--- config.mk ---
export PLATFORM = asap7
export DESIGN_NAME = paddle_input
export DESIGN_NICKNAME = d
export VERILOG_FILES = /design/src/rtl/pong_pkg.sv /design/src/rtl/frame_tick.sv /design/src/rtl/paddle_input.sv
export SDC_FILE = /design/constraint.sdc
export NUM_CORES = 1
export LEC_CHECK = 0
export BUFFER_PORTS_ARGS = -buffer_cell BUFx2_ASAP7_75t_R
export CAP_MARGIN = 20
export CORE_ASPECT_RATIO = 1.75
export CORE_MARGIN = 0.5
export CORE_UTILIZATION = 60
export CORNER = WC
export CTS_CLUSTER_SIZE = 25
export DETAILED_ROUTE_END_ITERATION = 8
export PLACE_DENSITY_LB_ADDON = 0.12
export SETUP_SLACK_MARGIN = 2.0
export SLEW_MARGIN = 20
export SYNTH_ARGS = -nofsm -noshare
export SYNTH_HDL_FRONTEND = slang
export SYNTH_SLANG_ARGS = --single-unit
--- constraint.sdc ---
# times in ps, capacitances in fF
create_clock -name clk -period 1480 [get_ports clk]
set_clock_uncertainty 10 [all_clocks]
set_input_delay 0 -clock clk [delete_from_list [all_inputs] [get_ports clk]]
set_output_delay 0 -clock clk [all_outputs]
set_load 5 [all_outputs]
--- src/rtl/pong_pkg.sv ---
// rtl/pong_pkg.sv - shared types for the paddle input path
//   state_t : digital FSM states (IDLE, ACCEL, CRUISE)
//   dir_t   : decoded joystick direction (DIR_NONE, DIR_UP, DIR_DOWN)
//   VPOS_W  : width of a paddle vertical position
//   decode_dir() : joystick pair to direction, both pressed = none
package pong_pkg;

  localparam int VPOS_W = 8;

  typedef enum logic [1:0] {
    IDLE   = 2'd0,
    ACCEL  = 2'd1,
    CRUISE = 2'd2
  } state_t;

  typedef enum logic [1:0] {
    DIR_NONE = 2'd0,
    DIR_UP   = 2'd1,
    DIR_DOWN = 2'd2
  } dir_t;

  function automatic dir_t decode_dir(input logic up, input logic down);
    if (up && !down) begin
      return DIR_UP;
    end else if (down && !up) begin
      return DIR_DOWN;
    end else begin
      return DIR_NONE;
    end
  endfunction

endpackage

--- src/rtl/frame_tick.sv ---
// rtl/frame_tick.sv - V256 synchroniser and falling-edge frame tick
//   clk    : system clock
//   _reset : asynchronous active-low reset
//   _v256  : raw active-low V256 (low = vblank region)
//   tick   : one-clk pulse, high 3 clk after the _v256 fall is sampled
module frame_tick (
  input  logic clk,
  input  logic _reset,
  input  logic _v256,
  output logic tick
);

  logic       sync1;
  logic       sync2;
  logic       sync3;
  logic [1:0] sampled;
  logic       armed;

  // The sync flops reset high, so a _v256 already low at reset release
  // would look like a fall. 'armed' is only set once a real sample of
  // _v256 has been seen high, so the first tick needs a rise then a fall.
  always_ff @(posedge clk or negedge _reset) begin
    if (!_reset) begin
      sync1   <= 1'b1;
      sync2   <= 1'b1;
      sync3   <= 1'b1;
      sampled <= 2'b00;
      armed   <= 1'b0;
      tick    <= 1'b0;
    end else begin
      sync1   <= _v256;
      sync2   <= sync1;
      sync3   <= sync2;
      sampled <= {sampled[0], 1'b1};
      armed   <= armed | (sampled[1] & sync2);
      tick    <= armed & sync3 & ~sync2;
    end
  end

endmodule

--- src/rtl/paddle_input.sv ---
// rtl/paddle_input.sv - per-player paddle position from digital or analog input
//   clk         : system clock
//   _reset      : asynchronous active-low reset
//   _v256       : active-low V256 (low = vblank region)
//   analog_en   : 1 = analog stick mode, 0 = digital up/down mode
//   joy_up      : digital up (decreases vpos)
//   joy_down    : digital down (increases vpos)
//   analog_y    : signed stick Y, -128 = top
//   paddle_vpos : registered position, updated once per frame
//   moving      : high while a digital direction is held
// Optional: PADDLE_SMOOTH_EN low-pass filters the analog target.
module paddle_input
  import pong_pkg::*;
#(
  parameter int               SPEED_MIN    = 1,
  parameter int               SPEED_MAX    = 4,
  parameter int               ACCEL_FRAMES = 2,
  parameter logic [VPOS_W-1:0] VPOS_MAX    = 8'd255,
  parameter logic [VPOS_W-1:0] VPOS_RESET  = 8'd128
) (
  input  logic              clk,
  input  logic              _reset,
  input  logic              _v256,
  input  logic              analog_en,
  input  logic              joy_up,
  input  logic              joy_down,
  input  logic [VPOS_W-1:0] analog_y,
  output logic [VPOS_W-1:0] paddle_vpos,
  output logic              moving
);

  localparam logic [VPOS_W-1:0] SPD_MIN = VPOS_W'(SPEED_MIN);
  localparam logic [VPOS_W-1:0] SPD_MAX = VPOS_W'(SPEED_MAX);
  localparam logic [7:0]        ACC_N   = 8'(ACCEL_FRAMES);

  logic              tick;
  dir_t              dir;
  dir_t              last_dir;
  state_t            state;
  state_t            nxt_state;
  logic [VPOS_W-1:0] speed;
  logic [VPOS_W-1:0] nxt_speed;
  logic [7:0]        cnt;
  logic [7:0]        nxt_cnt;
  logic [VPOS_W-1:0] nxt_vpos;
  logic [VPOS_W-1:0] raw_target;
  logic [VPOS_W-1:0] target;
  logic [VPOS_W-1:0] analog_next;

  frame_tick u_frame_tick (
    .clk    (clk),
    ._reset (_reset),
    ._v256  (_v256),
    .tick   (tick)
  );

  assign dir = decode_dir(joy_up, joy_down);

  // Saturating 9-bit step; never wraps past 0 or VPOS_MAX.
  function automatic logic [VPOS_W-1:0] move_vpos(
    input logic [VPOS_W-1:0] v,
    input dir_t              d,
    input logic [VPOS_W-1:0] spd
  );
    logic [VPOS_W:0] w;
    if (d == DIR_UP) begin
      if (spd > v) begin
        w = '0;
      end else begin
        w = {1'b0, v} - {1'b0, spd};
      end
    end else begin
      w = {1'b0, v} + {1'b0, spd};
      if (w > {1'b0, VPOS_MAX}) begin
        w = {1'b0, VPOS_MAX};
      end
    end
    return w[VPOS_W-1:0];
  endfunction

  // Offset binary: -128 maps to 0 (top), +127 maps to 255.
  always_comb begin
    raw_target = analog_y ^ 8'h80;
    target     = (raw_target > VPOS_MAX) ? VPOS_MAX : raw_target;
  end

`ifdef PADDLE_SMOOTH_EN
  logic [VPOS_W:0] smooth_sum;
  always_comb begin
    smooth_sum  = {1'b0, paddle_vpos} + {1'b0, target} + 9'd1;
    analog_next = smooth_sum[VPOS_W:1];
  end
`else
  assign analog_next = target;
`endif

  // State register
  always_ff @(posedge clk or negedge _reset) begin
    if (!_reset) begin
      state <= IDLE;
    end else if (tick) begin
      state <= nxt_state;
    end
  end

  // Next-state and next-datapath values, applied only on tick
  always_comb begin
    nxt_state = state;
    nxt_speed = speed;
    nxt_cnt   = cnt;
    nxt_vpos  = paddle_vpos;
    if (analog_en) begin
      nxt_state = IDLE;
      nxt_speed = SPD_MIN;
      nxt_cnt   = 8'd0;
      nxt_vpos  = analog_next;
    end else if (dir == DIR_NONE) begin
      nxt_state = IDLE;
      nxt_speed = SPD_MIN;
      nxt_cnt   = 8'd0;
    end else if (state == IDLE || dir != last_dir) begin
      // Fresh press, or a reversal restarting acceleration from scratch
      nxt_state = ACCEL;
      nxt_speed = SPD_MIN;
      nxt_cnt   = 8'd1;
      nxt_vpos  = move_vpos(paddle_vpos, dir, SPD_MIN);
    end else if (state == ACCEL) begin
      nxt_vpos = move_vpos(paddle_vpos, dir, speed);
      if (cnt + 8'd1 == ACC_N) begin
        nxt_cnt   = 8'd0;
        nxt_speed = speed + 8'd1;
        if (speed + 8'd1 >= SPD_MAX) begin
          nxt_state = CRUISE;
        end
      end else begin
        nxt_cnt = cnt + 8'd1;
      end
    end else begin
      nxt_vpos = move_vpos(paddle_vpos, dir, SPD_MAX);
    end
  end

  // Output decode from the registered state
  always_comb begin
    moving = (state != IDLE);
  end

  // Datapath registers
  always_ff @(posedge clk or negedge _reset) begin
    if (!_reset) begin
      paddle_vpos <= VPOS_RESET;
      speed       <= SPD_MIN;
      cnt         <= 8'd0;
      last_dir    <= DIR_NONE;
    end else if (tick) begin
      paddle_vpos <= nxt_vpos;
      speed       <= nxt_speed;
      cnt         <= nxt_cnt;
      last_dir    <= analog_en ? DIR_NONE : dir;
    end
  end

endmodule

### Word level (Yosys, flattened, before mapping)

Index checks and enable logic that the tools add are counted.

| operators by class | value |
|---|---|
| add/subtract/negate cells | 8 |
| $lt $le $gt $ge | 7 |
| eq/ne operators | 5 |
| multiplexer cells | 32 |
| bitwise operators | 6 |
| reduce and logical (&&, ||, !) cells | 15 |

Operator list:

| cell | count |
|---|---|
| $mux W8 | 23 |
| $gt A9 B8 Y1 const B | 3 |
| $mux W2 | 9 |
| $add A8 B1 Y8 const B | 2 |
| $reduce_bool A4 Y1 | 3 |
| $add A8 B1 Y9 const B | 1 |
| $add A8 B3 Y9 const B | 1 |
| $add A8 B8 Y9 | 1 |
| $eq A8 B2 Y1 const B | 1 |
| $ge A8 B3 Y1 const B | 1 |
| $gt A1 B8 Y1 const A | 1 |
| $gt A3 B8 Y1 const A | 1 |
| $gt A8 B8 Y1 | 1 |
| $sub A8 B1 Y8 const B | 1 |
| $sub A8 B3 Y8 const B | 1 |
| $sub A8 B8 Y8 | 1 |
| $eq A2 B1 Y1 const B | 2 |
| $logic_not A2 Y1 | 2 |
| $reduce_and A2 Y1 | 2 |
| $reduce_and A4 Y1 | 1 |
| $and A1 B1 Y1 | 3 |
| $reduce_and A3 Y1 | 1 |
| $logic_and A1 B1 Y1 | 2 |
| $logic_not A1 Y1 | 2 |
| 6 further kinds | 7 |

| word-level totals | value |
|---|---|
| register bits | 35 |
| output and inout bits | 9 |

### Logic depth before layout (Yosys ltp)

Gate-level depths: netlist of the first run.

| logic depth | value |
|---|---|
| depth after elaboration | 10 |
| depth in mapped cells | 11 |

### Hierarchy

A second synthesis of the first run with hierarchy kept.

| second synthesis, totals | value |
|---|---|
| cells, all modules | 392 |
| area total of the unflattened synthesis | 49.587 sq um |

Modules (own cells, without submodules):

| module | times used | cells each | area each (sq um) |
|---|---|---|---|
| paddle_input | 1 | 378 | 46.262 |
| frame_tick | 1 | 14 | 3.324 |

### Least setup slack after synthesis of the first run

OpenSTA, ideal clock, no wires.

| timing path | value |
|---|---|
| path type | reg-to-reg |
| from | register speed[0] |
| to | register paddle_vpos[5] |
| arrival time | 623.7 ps |
| path slack | 835.4 ps |
| stages on the path, launching flop included | 12 |
| buffers on the path | 2 |
| period minus slack after synthesis | 644.6 ps |
| cells stage by stage | DFFASRHQNx1 -> BUFx2 -> NOR2x1 -> FAx1 -> MAJx2 -> MAJx2 -> AO222x2 -> AND2x2 -> AO32x1 -> OA211x2 -> OA211x2 -> BUFx3 |

| between the ends | value |
|---|---|
| cells in the longest elaborated chain, start to end | 8 |

Ends and longest elaborated chain:

| item | line | RTL |
|---|---|---|
| start: declaration | paddle_input.sv:41 | `logic [VPOS_W-1:0] speed;` |
| start signal: assignment | paddle_input.sv:157 | `speed <= nxt_speed;` |
| $add A8 B8 Y9 | paddle_input.sv:73 | `w = {1'b0, v} + {1'b0, spd};` |
| $gt A9 B8 Y1 | paddle_input.sv:74 | `if (w > {1'b0, VPOS_MAX}) begin` |
| $mux W8 | paddle_input.sv:74 |  |
| $mux W8 (*) | paddle_input.sv:66 | `if (d == DIR_UP) begin` |
| $mux W8 (*) | paddle_input.sv:127 | `end else if (state == ACCEL) begin` |
| $mux W8 (*) | paddle_input.sv:121 | `end else if (state == IDLE \|\| dir != last_dir) begin` |
| $mux W8 (*) | paddle_input.sv:117 | `end else if (dir == DIR_NONE) begin` |
| $mux W8 (*) | paddle_input.sv:112 | `if (analog_en) begin` |
| end signal: assignment | paddle_input.sv:156 | `paddle_vpos <= nxt_vpos;` |
| end: declaration | paddle_input.sv:28 | `output logic [VPOS_W-1:0] paddle_vpos,` |

Every way passes the cells marked *; elsewhere a longest branch is shown, timed or not. The select of a mux whose other input is x is not followed.
A chain may end at the register's enable or synchronous reset.

### Final worst setup path of the first run

| timing path | value |
|---|---|
| from | register paddle_vpos[0] |
| to | register paddle_vpos[5] |

| between the ends | value |
|---|---|
| cells in the longest elaborated chain, start to end | 8 |

Ends and longest elaborated chain:

| item | line |
|---|---|
| $add A8 B3 Y9 / $add A8 B8 Y9 (equally long branches) | paddle_input.sv:73 |
| $gt A9 B8 Y1 | paddle_input.sv:74 |
| $mux W8 | paddle_input.sv:74 |
| $mux W8 | paddle_input.sv:66 |
| $mux W8 | paddle_input.sv:127 |
| $mux W8 (*) | paddle_input.sv:121 |
| $mux W8 (*) | paddle_input.sv:117 |
| $mux W8 (*) | paddle_input.sv:112 |

Marked as above.

==> impl_metrics.env, run 1 <==
export IMPL_status="complete, no violations"
export IMPL_leakagePower_uw=0.596
export IMPL_synth_top_cells_by_area="DFFASRHQNx1, AO21x1, OA21x2"
export IMPL_fin_util_pct=68.9
export IMPL_maxCapViolations=0
export IMPL_hpwl_um=903
export IMPL_synth_cell_type_count=43
export IMPL_cts_max_level=2
export IMPL_layout_min_cycle_time_ps=699
export IMPL_ys_seq_area_share_pct=25.1
export IMPL_dr_wl_m3_um=691
export IMPL_nNetsFinal=507
export IMPL_hold_violations=0
export IMPL_synth_area_um2=52.9
export IMPL_grt_pass1_wl_um=1950
export IMPL_finalSetupViolations=0
export IMPL_grt_overflow_total=0
export IMPL_wire_per_inst_um=2.09
export IMPL_cts_tree="done"
export IMPL_power_density_nw_per_um2=1990
export IMPL_syn_area_per_cell_um2=0.122
export IMPL_power_uw=117
export IMPL_cts_buffers=5
export IMPL_coreArea_um2=85.3
export IMPL_yosys_area_top_type="DFFASRHQNx1"
export IMPL_async_flop_share_pct=100
export IMPL_die_h_um=13.4
export IMPL_gp_congestion=0.600
export IMPL_drt_m2_wl_um=355
export IMPL_drtIter0Drc=155
export IMPL_relSlewSlack_pct=30.2
export IMPL_grt_pass1_vias=4135
export IMPL_postCtsSetupBuffers=0
export IMPL_worst_slew_pin_slew_ps=223
export IMPL_ys_ff_latch=35
export IMPL_io_pins=23
export IMPL_wl_m4_um=112
export IMPL_start_util_pct=62.0
export IMPL_slew_violations=0
export IMPL_drc=0
export IMPL_highest_layer="M5"
export IMPL_holdCritPathClass="in2reg"
export IMPL_portBuffers=22
export IMPL_start_kind="register"
export IMPL_grt_max_degree=25
export IMPL_syn2layout_area_growth_pct=11.0
export IMPL_fin_crit_sh_pct=47.2
export IMPL_endpoint_kind="register"
export IMPL_diodes=0
export IMPL_via_count=4457
export IMPL_clock_sinks=35
export IMPL_die_x_um=8.10
export IMPL_synthTopCellsByCount="AO21x1, DFFASRHQNx1, OR3x1, NAND2x1, OA21x2"
export IMPL_clk_pin_slew_ps=38
export IMPL_yosys_warnings=1
export IMPL_max_freq_ghz=1.43
export IMPL_post_synth_top_area_fraction_pct=25.1
export IMPL_arrival_ps=768
export IMPL_drive_above_1_share_pct=36.4
export IMPL_rows=45
export IMPL_ant_nets=0
export IMPL_rsz0062_at_grt="false"
export IMPL_fill_cells=496
export IMPL_first_pass_iters=4
export IMPL_cp_data_required_time_ps=1549
export IMPL_insertion_delay_ps=83
export IMPL_crit_type="reg2reg"
export IMPL_vias_per_cell=7.66
export IMPL_drt_total_wl_um=1220
export IMPL_cp_max_fo=11
export IMPL_fin_setup_tns_ps=0
export IMPL_peakVddDrop_v=0.000646
export IMPL_synthCells=434
export IMPL_synth_most_common_cell="AO21x1"
export IMPL_root_buffer="BUFx4"
export IMPL_grt_usage_pct=14.3
export IMPL_clockBufferDepth=2
export IMPL_synth_ff_type="DFFASRHQNx1"
export IMPL_die_area_um2=109
-- power by group --
part           switching [uW]  internal (uW)  total (uW)
registers                9.13           20.3        29.5
logic                    35.3           35.5        71.3
clock network            8.42           7.56        16.0
total                    52.9           63.4         117
-- stage by stage --
| step | hold slack [ps] | area [um^2] | std cells | setup WS (ps) |
|---|---|---|---|---|
| finish | 6.11 | 58.7 | 582 | 781 |
| global route | 6.91 | 58.7 | 582 | 764 |
| CTS | 4.07 | 58.7 | 582 | 785 |
| detailed placement | -3.13 | 55.9 | 547 | 788 |
| global placement | -3.08 | 55.9 | 547 | 807 |
| floorplan | -52.8 | 54.4 | 469 | 835 |
-- flip-flops by register name (all words and copies together), names as in the netlist --
name	flops
cnt	8
paddle_vpos	8
speed	8
last_dir	2
state	2
u_frame_tick.sampled	2
u_frame_tick.armed	1
u_frame_tick.sync1	1
u_frame_tick.sync2	1
u_frame_tick.sync3	1
u_frame_tick.tick	1
-- metal layers --
metal  up-vias  global-route usage (%)
M7           -                       0
M6           0                       0
M5           0                    5.67
M4          60                    2.76
M3         358                    33.5
M2        2409                    26.6
M1        1630                       -
-- layout by cell type (no fill, tap or decap), types with 7 or more instances in the layout --
master / count
AND2x2: 18
TIEHIx1: 36
NOR2x1: 16
AO21x1: 39
OR3x1: 34
OR4x1: 9
OR2x2: 15
XNOR2x2: 11
AND3x1: 17
INVx1: 29
OA21x2: 30
AO221x1: 8
NAND2x1: 31
MAJx2: 7
DFFASRHQNx1: 35
OAI21x1: 22
BUFx2: 52
OA211x2: 23
-- critical path, cell delays in order (launching register included) --
cell         delay [ps]
DFFASRHQNx1         147
INVx1                64
NOR2x1               38
FAx1                 55
MAJx2                62
MAJx2                47
AO222x2              80
AND2x2               46
AO32x1               45
OA211x2              49
OA211x2              49
-- kinds of logic after synthesis --
family | after synthesis | synth area share (%)
AND/OR/NAND/NOR | 154 | 26.6
other | 1 | 0.0827
buffers and inverters | 69 | 8.51
flip-flops | 35 | 25.1
XOR/XNOR | 17 | 5.18
AO/OA/AOI/OAI | 149 | 32.0
adder cells (fa/ha/maj) | 9 | 2.51
-- area by class of cell --
cell class	instances	area [um^2]	share of cell area [%]
Clock buffer	6	0.714	1.22
Clock inverter	2	0.175	0.298
Inverter	32	1.49	2.53
Multi-Input combinational cell	329	35.1	59.8
Sequential cell	35	13.3	22.6
Tap cell	90	2.62	4.47
Tie cell	36	1.57	2.68
Timing Repair Buffer	52	3.79	6.45
-- final timing paths --
path,end,from,slack [ps],cells after the start
worst max-delay path,paddle_vpos[5]$_DFFE_PN0P_,paddle_vpos[0]$_DFFE_PN0P_,781,10
worst min-delay path,paddle_vpos[4]$_DFFE_PN0P_,analog_y[4],6,4
worst max register to register,paddle_vpos[5]$_DFFE_PN0P_,paddle_vpos[0]$_DFFE_PN0P_,781,10
worst min register to register,u_frame_tick.sync2$_DFF_PN1_,u_frame_tick.sync1$_DFF_PN1_,58,1
max in group asynchronous,speed[0]$_DFFE_PN1P_,_reset,1361,5
min in group asynchronous,cnt[0]$_DFFE_PN0P_,_reset,10,5
-- repair_timing --
action / CTS / global route
hold buffers: 27 / 0
endpoints found under the hold margin: 28 / 0
gates resized for setup: 0 / 0
Note: power is estimated with default switching activity, not from simulation.
==> run 2: changes to the inputs <==
Settings changed: ABC_AREA from default to 1.
Clock period 1480 ps to 680 ps, I/O delays scaled along.
==> run 2 against run 1 <==
  * Flip-flop and latch count did not move
  * Highest routed layer unchanged
  * Die area rose by 9.0%
  * Critical endpoint is now paddle_vpos[3]$_DFFE_PN0P_
  * Clock power increased by 98%
  * Critical path type unchanged
==> impl_metrics.env, run 2 <==
export IMPL_peakVddDrop_v=0.00130
export IMPL_fin_util_pct=70.6
export IMPL_rrSetupSlack_ps=49
export IMPL_synth_top_cells_by_area="DFFASRHQNx1, OAI21x1, NAND2x1"
export IMPL_grt_use_m2_pct=25.1
export IMPL_syn2layout_area_growth_pct=16.3
export IMPL_postCtsSetupBuffers=0
export IMPL_gp_congestion=0.571
export IMPL_synthTopCellsByCount="NAND2x1, INVx1, OAI21x1, NOR2x1, AOI21x1"
export IMPL_mostFrequentLayoutCells="BUFx2, NAND2x1, INVx1"
export IMPL_reg_top3="cnt x8, paddle_vpos x8, speed x8"
export IMPL_coreArea_um2=95.9
export IMPL_ff2ff_path_depth=12
export IMPL_syn_area_per_cell_um2=0.117
export IMPL_fin_crit_sh_pct=92.9
export IMPL_whs_endpoint="u_frame_tick.sync1$_DFF_PN1_"
export IMPL_design_area_um2=67.7
export IMPL_r2r_start="paddle_vpos[0]$_DFFE_PN0P_"
export IMPL_maxCapViolations=0
export IMPL_grt_pass1_wl_um=1980
export IMPL_drc=0
export IMPL_layout_commonest_cell="BUFx2"
export IMPL_holdCritPathClass="in2reg"
export IMPL_placedInstanceArea_um2=63.5
export IMPL_hold_violations=0
export IMPL_worst_slew_pin_slew_ps=213
export IMPL_rsz0062_at_grt="false"
export IMPL_synth_cell_type_count=32
export IMPL_wire_per_inst_um=1.75
export IMPL_drt_total_wl_um=1220
export IMPL_clk_pin_slew_ps=38
export IMPL_vias_per_cell=6.33
export IMPL_start_util_pct=60.7
export IMPL_endpoint_kind="register"
export IMPL_status="complete, no violations"
export IMPL_drive_above_1_share_pct=27.3
export IMPL_grt_pass1_vias=4270
export IMPL_power_density_nw_per_um2=4220
export IMPL_hold_slack_ps=7.85
export IMPL_synth_area_um2=58.2
export IMPL_first_pass_iters=4
export IMPL_start_kind="register"
export IMPL_slew_violations=0
export IMPL_busiest_layer="M3"
export IMPL_ys_ff_latch=35
export IMPL_rows=48
export IMPL_path_cells="INVx1, NOR2x1, FAx1, OAI21x1, AOI21x1, NAND2x1, AOI21x1, NAND2x1, NAND3x1, AOI21x1, OAI21x1, BUFx2"
export IMPL_root_buffer="BUFx4"
export IMPL_cpLargestDelayFamily="compound AO/OA/AOI/OAI gates"
export IMPL_cts_resized=0
export IMPL_fin_setup_tns_ps=0
export IMPL_grt_max_degree=20
export IMPL_max_freq_ghz=1.58
export IMPL_relSlewSlack_pct=33.3
export IMPL_leakagePower_uw=0.653
export IMPL_yosys_warnings=1
export IMPL_gr_usage_m4_pct=1.41
export IMPL_ant_nets=0
export IMPL_async_flop_share_pct=100
export IMPL_cts_max_level=2
export IMPL_synth_ff_type="DFFASRHQNx1"
export IMPL_die_h_um=14.0
export IMPL_clock_sinks=35
export IMPL_reg2reg_to="paddle_vpos[3]$_DFFE_PN0P_"
export IMPL_nNetsFinal=616
export IMPL_crit_type="reg2reg"
export IMPL_diodes=0
export IMPL_layout_min_cycle_time_ps=631
export IMPL_via_count=4415
export IMPL_grt_overflow_total=0
export IMPL_hold_depth=5
export IMPL_synthCells=498
export IMPL_ys_seq_area_share_pct=22.8
export IMPL_die_area_um2=118
export IMPL_cp_num_buf_inv=2
export IMPL_cts_hold_buffers=46
export IMPL_cp_slowest_cell="DFFASRHQNx1"
export IMPL_cp_data_required_time_ps=727
export IMPL_cts_buffers=5
export IMPL_grt_usage_pct=13.8
export IMPL_die_x_um=8.44
export IMPL_path_common_cell="AOI21x1"
export IMPL_arrival_ps=678
export IMPL_cp_max_fo=6
export IMPL_hpwl_um=991
export IMPL_portBuffers=22
export IMPL_drtIter0Drc=59
export IMPL_post_synth_top_area_fraction_pct=22.8
export IMPL_finalSetupViolations=0
export IMPL_cts_tree="done"
export IMPL_use_m3_pct=34.8
export IMPL_hp_start="_v256"
export IMPL_clockBufferDepth=2
export IMPL_max_stage_delay_ps=98
export IMPL_io_pins=23
export IMPL_yosys_area_top_type="DFFASRHQNx1"
export IMPL_insertion_delay_ps=83
export IMPL_synth_most_common_cell="NAND2x1"
-- run 2: cell count changes after synthesis, sizes merged, moves of 11 or more --
cell,before,now
XOR2,5,24
NAND2,31,82
OA21,30,12
OR2,15,1
BUF,37,23
INV,32,72
OR3,34,4
AO21,39,26
OAI21,22,61
OA211,23,0
AOI21,5,45
NOR2,16,54
AND3,18,7
-- run 2: report_power, final --
group / internal (uW) / leakage, uW / switching [uW]
Combinational: 80.5 / 0.563 / 118
Clock: 12.5 / 0.0132 / 19.1
Sequential: 43.5 / 0.0768 / 12.1
-- run 2: how the worst max path moves through the flow --
stage               depth (start not counted)                         end                  startpoint  slack, ps
global placement                           11  paddle_vpos[3]$_DFFE_PN0P_  paddle_vpos[0]$_DFFE_PN0P_         88
CTS                                        12  paddle_vpos[3]$_DFFE_PN0P_  paddle_vpos[0]$_DFFE_PN0P_         52
floorplan                                  12  paddle_vpos[6]$_DFFE_PN0P_  paddle_vpos[0]$_DFFE_PN0P_         72
detailed placement                         11  paddle_vpos[3]$_DFFE_PN0P_  paddle_vpos[0]$_DFFE_PN0P_         84
global route                               12  paddle_vpos[3]$_DFFE_PN0P_  paddle_vpos[0]$_DFFE_PN0P_         24
finish                                     12  paddle_vpos[3]$_DFFE_PN0P_  paddle_vpos[0]$_DFFE_PN0P_         49
-- run 2: layer usage --
layer	wire length, um	part of all wire [%]	vias up
M1	-	-	1757
M2	365	30	2442
M3	753	62	184
M4	61	5.0	32
M5	37	3.0	0
M6	0	0	0
M7	0	0	-
-- run 2: through the flow --
step           std cells  power, uW  setup slack [ps]
6_report             697        286              48.6
5_1_grt              697        298              23.7
4_1_cts              697        287              52.1
3_5_place_dp         643        249              83.7
3_3_place_gp         643        247              88.2
2_1_floorplan        533        223              71.6
-- run 2: cells by family after synthesis --
family | Yosys count | share of synthesized area [%]
buf+inv | 95 | 8.59
other cells | 1 | 0.0752
fa+ha+maj | 2 | 0.702
flops | 35 | 22.8
xor+xnor | 29 | 7.99
simple gates | 182 | 29.8
compound gates | 154 | 30.0
-- run 2: worst min-delay path: stages --
cell,delay (ps)
BUFx2,23
BUFx2,26
BUFx2,26
BUFx2,26
BUFx2,27
-- run 2: cell type report --
type / count / area [um^2]
clock inverters: 3 / 0.292
multi-input cells: 367 / 39.9
fillers: 573 / 28.2
clock buffers: 5 / 0.510
well taps: 96 / 2.80
repair buffers: 83 / 6.12
tie cells: 36 / 1.57
inverters: 72 / 3.25
flip-flops and latches: 35 / 13.3
==> run 3: changes to the inputs <==
Settings changed: CELL_PAD_IN_SITES_DETAIL_PLACEMENT from default to 0, CELL_PAD_IN_SITES_GLOBAL_PLACEMENT from default to 2, CORE_UTILIZATION 60 to 40.
==> run 3 against run 2 <==
  * Hold slack better by 2.8 ps
  * Critical path type unchanged
  * Clock power up 9.8%
  * Worst setup slack improved by 31 ps
  * Utilization decreased by 23 points
  * Final cell count is 2.7% higher
  * Sequential share of layout area fell by 0.15 points
  * Largest power group unchanged
==> impl_metrics.env, run 3 (synthesis gave the netlist of run 2 again) <==
export IMPL_reg_top3="cnt x8, paddle_vpos x8, speed x8"
export IMPL_whs_endpoint="u_frame_tick.sync1$_DFF_PN1_"
export IMPL_path_cells="NOR2x1, FAx1, OAI21x1, AOI21x1, NAND2x1, AOI21x1, AO211x2, AOI21x1, OAI21x1, BUFx2"
export IMPL_drt_total_wl_um=1380
export IMPL_die_area_um2=172
export IMPL_crit_type="reg2reg"
export IMPL_root_buffer="BUFx4"
export IMPL_peakVddDrop_v=0.00142
export IMPL_clk_pin_slew_ps=36
export IMPL_cts_tree="done"
export IMPL_status="complete, no violations"
export IMPL_arrival_ps=646
export IMPL_path_common_cell="AOI21x1"
export IMPL_cts_buffers=5
export IMPL_endpoint_kind="register"
export IMPL_cp_max_fo=7
export IMPL_relSlewSlack_pct=33.4
export IMPL_drive_above_1_share_pct=27.2
export IMPL_wire_per_inst_um=1.93
export IMPL_pre_cts_ws_ps=106
export IMPL_insertion_delay_ps=82
export IMPL_nNetsFinal=615
export IMPL_layout_commonest_cell="BUFx2"
export IMPL_finalSetupViolations=0
export IMPL_die_h_um=17.0
export IMPL_io_pins=23
export IMPL_grt_pass1_wl_um=2190
export IMPL_grt_usage_pct=10.5
export IMPL_ff2ff_path_depth=10
export IMPL_start_util_pct=41.0
export IMPL_dr_wl_m3_um=874
export IMPL_holdCritPathClass="in2reg"
export IMPL_rsz0062_at_grt="false"
export IMPL_max_stage_delay_ps=133
export IMPL_rows=58
export IMPL_hpwl_um=1130
export IMPL_syn2layout_area_growth_pct=17.2
export IMPL_fin_setup_tns_ps=0
export IMPL_mostFrequentLayoutCells="BUFx2, NAND2x1, INVx1"
export IMPL_hp_start="_v256"
export IMPL_leakagePower_uw=0.651
export IMPL_cts_resized=0
export IMPL_grt_max_degree=24
export IMPL_r2r_start="speed[0]$_DFFE_PN1P_"
export IMPL_cpLargestDelayFamily="compound AO/OA/AOI/OAI gates"
export IMPL_drtIter0Drc=61
export IMPL_grt_overflow_total=0
export IMPL_clock_sinks=35
export IMPL_max_freq_ghz=1.67
export IMPL_setup_slack_ps=79.9
export IMPL_cp_slowest_cell="DFFASRHQNx1"
export IMPL_power_uw=291
export IMPL_maxCapViolations=0
export IMPL_rrSetupSlack_ps=80
export IMPL_cts_max_level=2
export IMPL_fill_cells=875
export IMPL_slew_violations=0
export IMPL_drt_m2_wl_um=444
export IMPL_diodes=0
export IMPL_worst_slew_pin_slew_ps=213
export IMPL_start_kind="register"
export IMPL_fin_cells=716
export IMPL_hold_slack_ps=10.6
export IMPL_via_count=4370
export IMPL_wl_m4_um=43
export IMPL_cp_num_buf_inv=1
export IMPL_layout_min_cycle_time_ps=600
export IMPL_hold_depth=5
export IMPL_coreArea_um2=142
export IMPL_cp_data_required_time_ps=726
export IMPL_hold_violations=0
export IMPL_fin_crit_sh_pct=88.2
export IMPL_dp_cells=665
export IMPL_reg2reg_to="paddle_vpos[2]$_DFFE_PN0P_"
export IMPL_first_pass_iters=3
export IMPL_die_x_um=10.1
export IMPL_vias_per_cell=6.10
export IMPL_ant_nets=0
export IMPL_clockBufferDepth=2
export IMPL_gp_congestion=0.560
export IMPL_grt_pass1_vias=4327
export IMPL_drc=0
export IMPL_portBuffers=22
export IMPL_power_density_nw_per_um2=4270
run 3: cell count changes in the layout (fill, tap and decap cells not counted):
| cell | before | now |
|---|---|---|
| BUFx10 | 0 | 1 |
| BUFx3 | 0 | 1 |
| BUFx6f | 1 | 0 |
| INVx4 | 3 | 2 |
| INVx6 | 1 | 0 |
run 3: what timing repair did:
item,CTS,global route
hold buffers,43,0
endpoints found under the hold margin,41,0
setup buffers,0,0
run 3: where the power goes:
group          total [uW]  internal [uW]  switching, uW
Clock                34.7           16.9           17.8
Sequential           53.9           43.5           10.3
Combinational         203           80.1            122
run 3: area by class of cell:
cell class              instances  area, um^2  share of cell area (%)
clock buffers                   7       0.787                    1.15
clock inverters                 1      0.0875                   0.128
tie cells                      36        1.57                    2.31
multi-input cells             367        39.9                    58.5
well taps                     116        3.38                    4.96
repair buffers                 82        5.99                    8.78
flip-flops and latches         35        13.3                    19.4
inverters                      72        3.25                    4.77
run 3: stage by stage:
step / utilization [%] / instance area, um^2
6_report: 48.0 / 68.2
5_1_grt: 48.0 / 68.2
4_1_cts: 48.0 / 68.2
3_5_place_dp: 45.2 / 64.2
3_3_place_gp: 45.2 / 64.2
2_1_floorplan: - / 59.7
run 3: layer usage:
metal | vias up | part of all wire (%) | track usage, %
M7 | - | 0 | 0
M6 | 0 | 0 | 0
M5 | 0 | 1.2 | 1.76
M4 | 19 | 3.1 | 1.04
M3 | 107 | 63 | 27.3
M2 | 2489 | 32 | 19.2
M1 | 1755 | - | -
run 3: worst register-to-register path, delay by kind of cell (launching register included):
kind | cells | stage delay (ps)
AND/OR/NAND/NOR | 2 | 88
flip-flops | 1 | 133
buffers and inverters | 1 | 28
adder cells (fa/ha/maj) | 1 | 58
AO/OA/AOI/OAI | 6 | 260
run 3: worst max path at each step:
| stage | slack, ps | to | cells past startpoint | startpoint |
|---|---|---|---|---|
| 6_report | 80 | paddle_vpos[2]$_DFFE_PN0P_ | 10 | speed[0]$_DFFE_PN1P_ |
| 5_1_grt | 51 | paddle_vpos[2]$_DFFE_PN0P_ | 10 | speed[0]$_DFFE_PN1P_ |
| 4_1_cts | 81 | paddle_vpos[2]$_DFFE_PN0P_ | 10 | speed[0]$_DFFE_PN1P_ |
| 3_5_place_dp | 106 | paddle_vpos[6]$_DFFE_PN0P_ | 10 | speed[0]$_DFFE_PN1P_ |
| 3_3_place_gp | 107 | speed[6]$_DFFE_PN0P_ | 10 | last_dir[1]$_DFFE_PN0P_ |
| 2_1_floorplan | 72 | paddle_vpos[6]$_DFFE_PN0P_ | 12 | paddle_vpos[0]$_DFFE_PN0P_ |
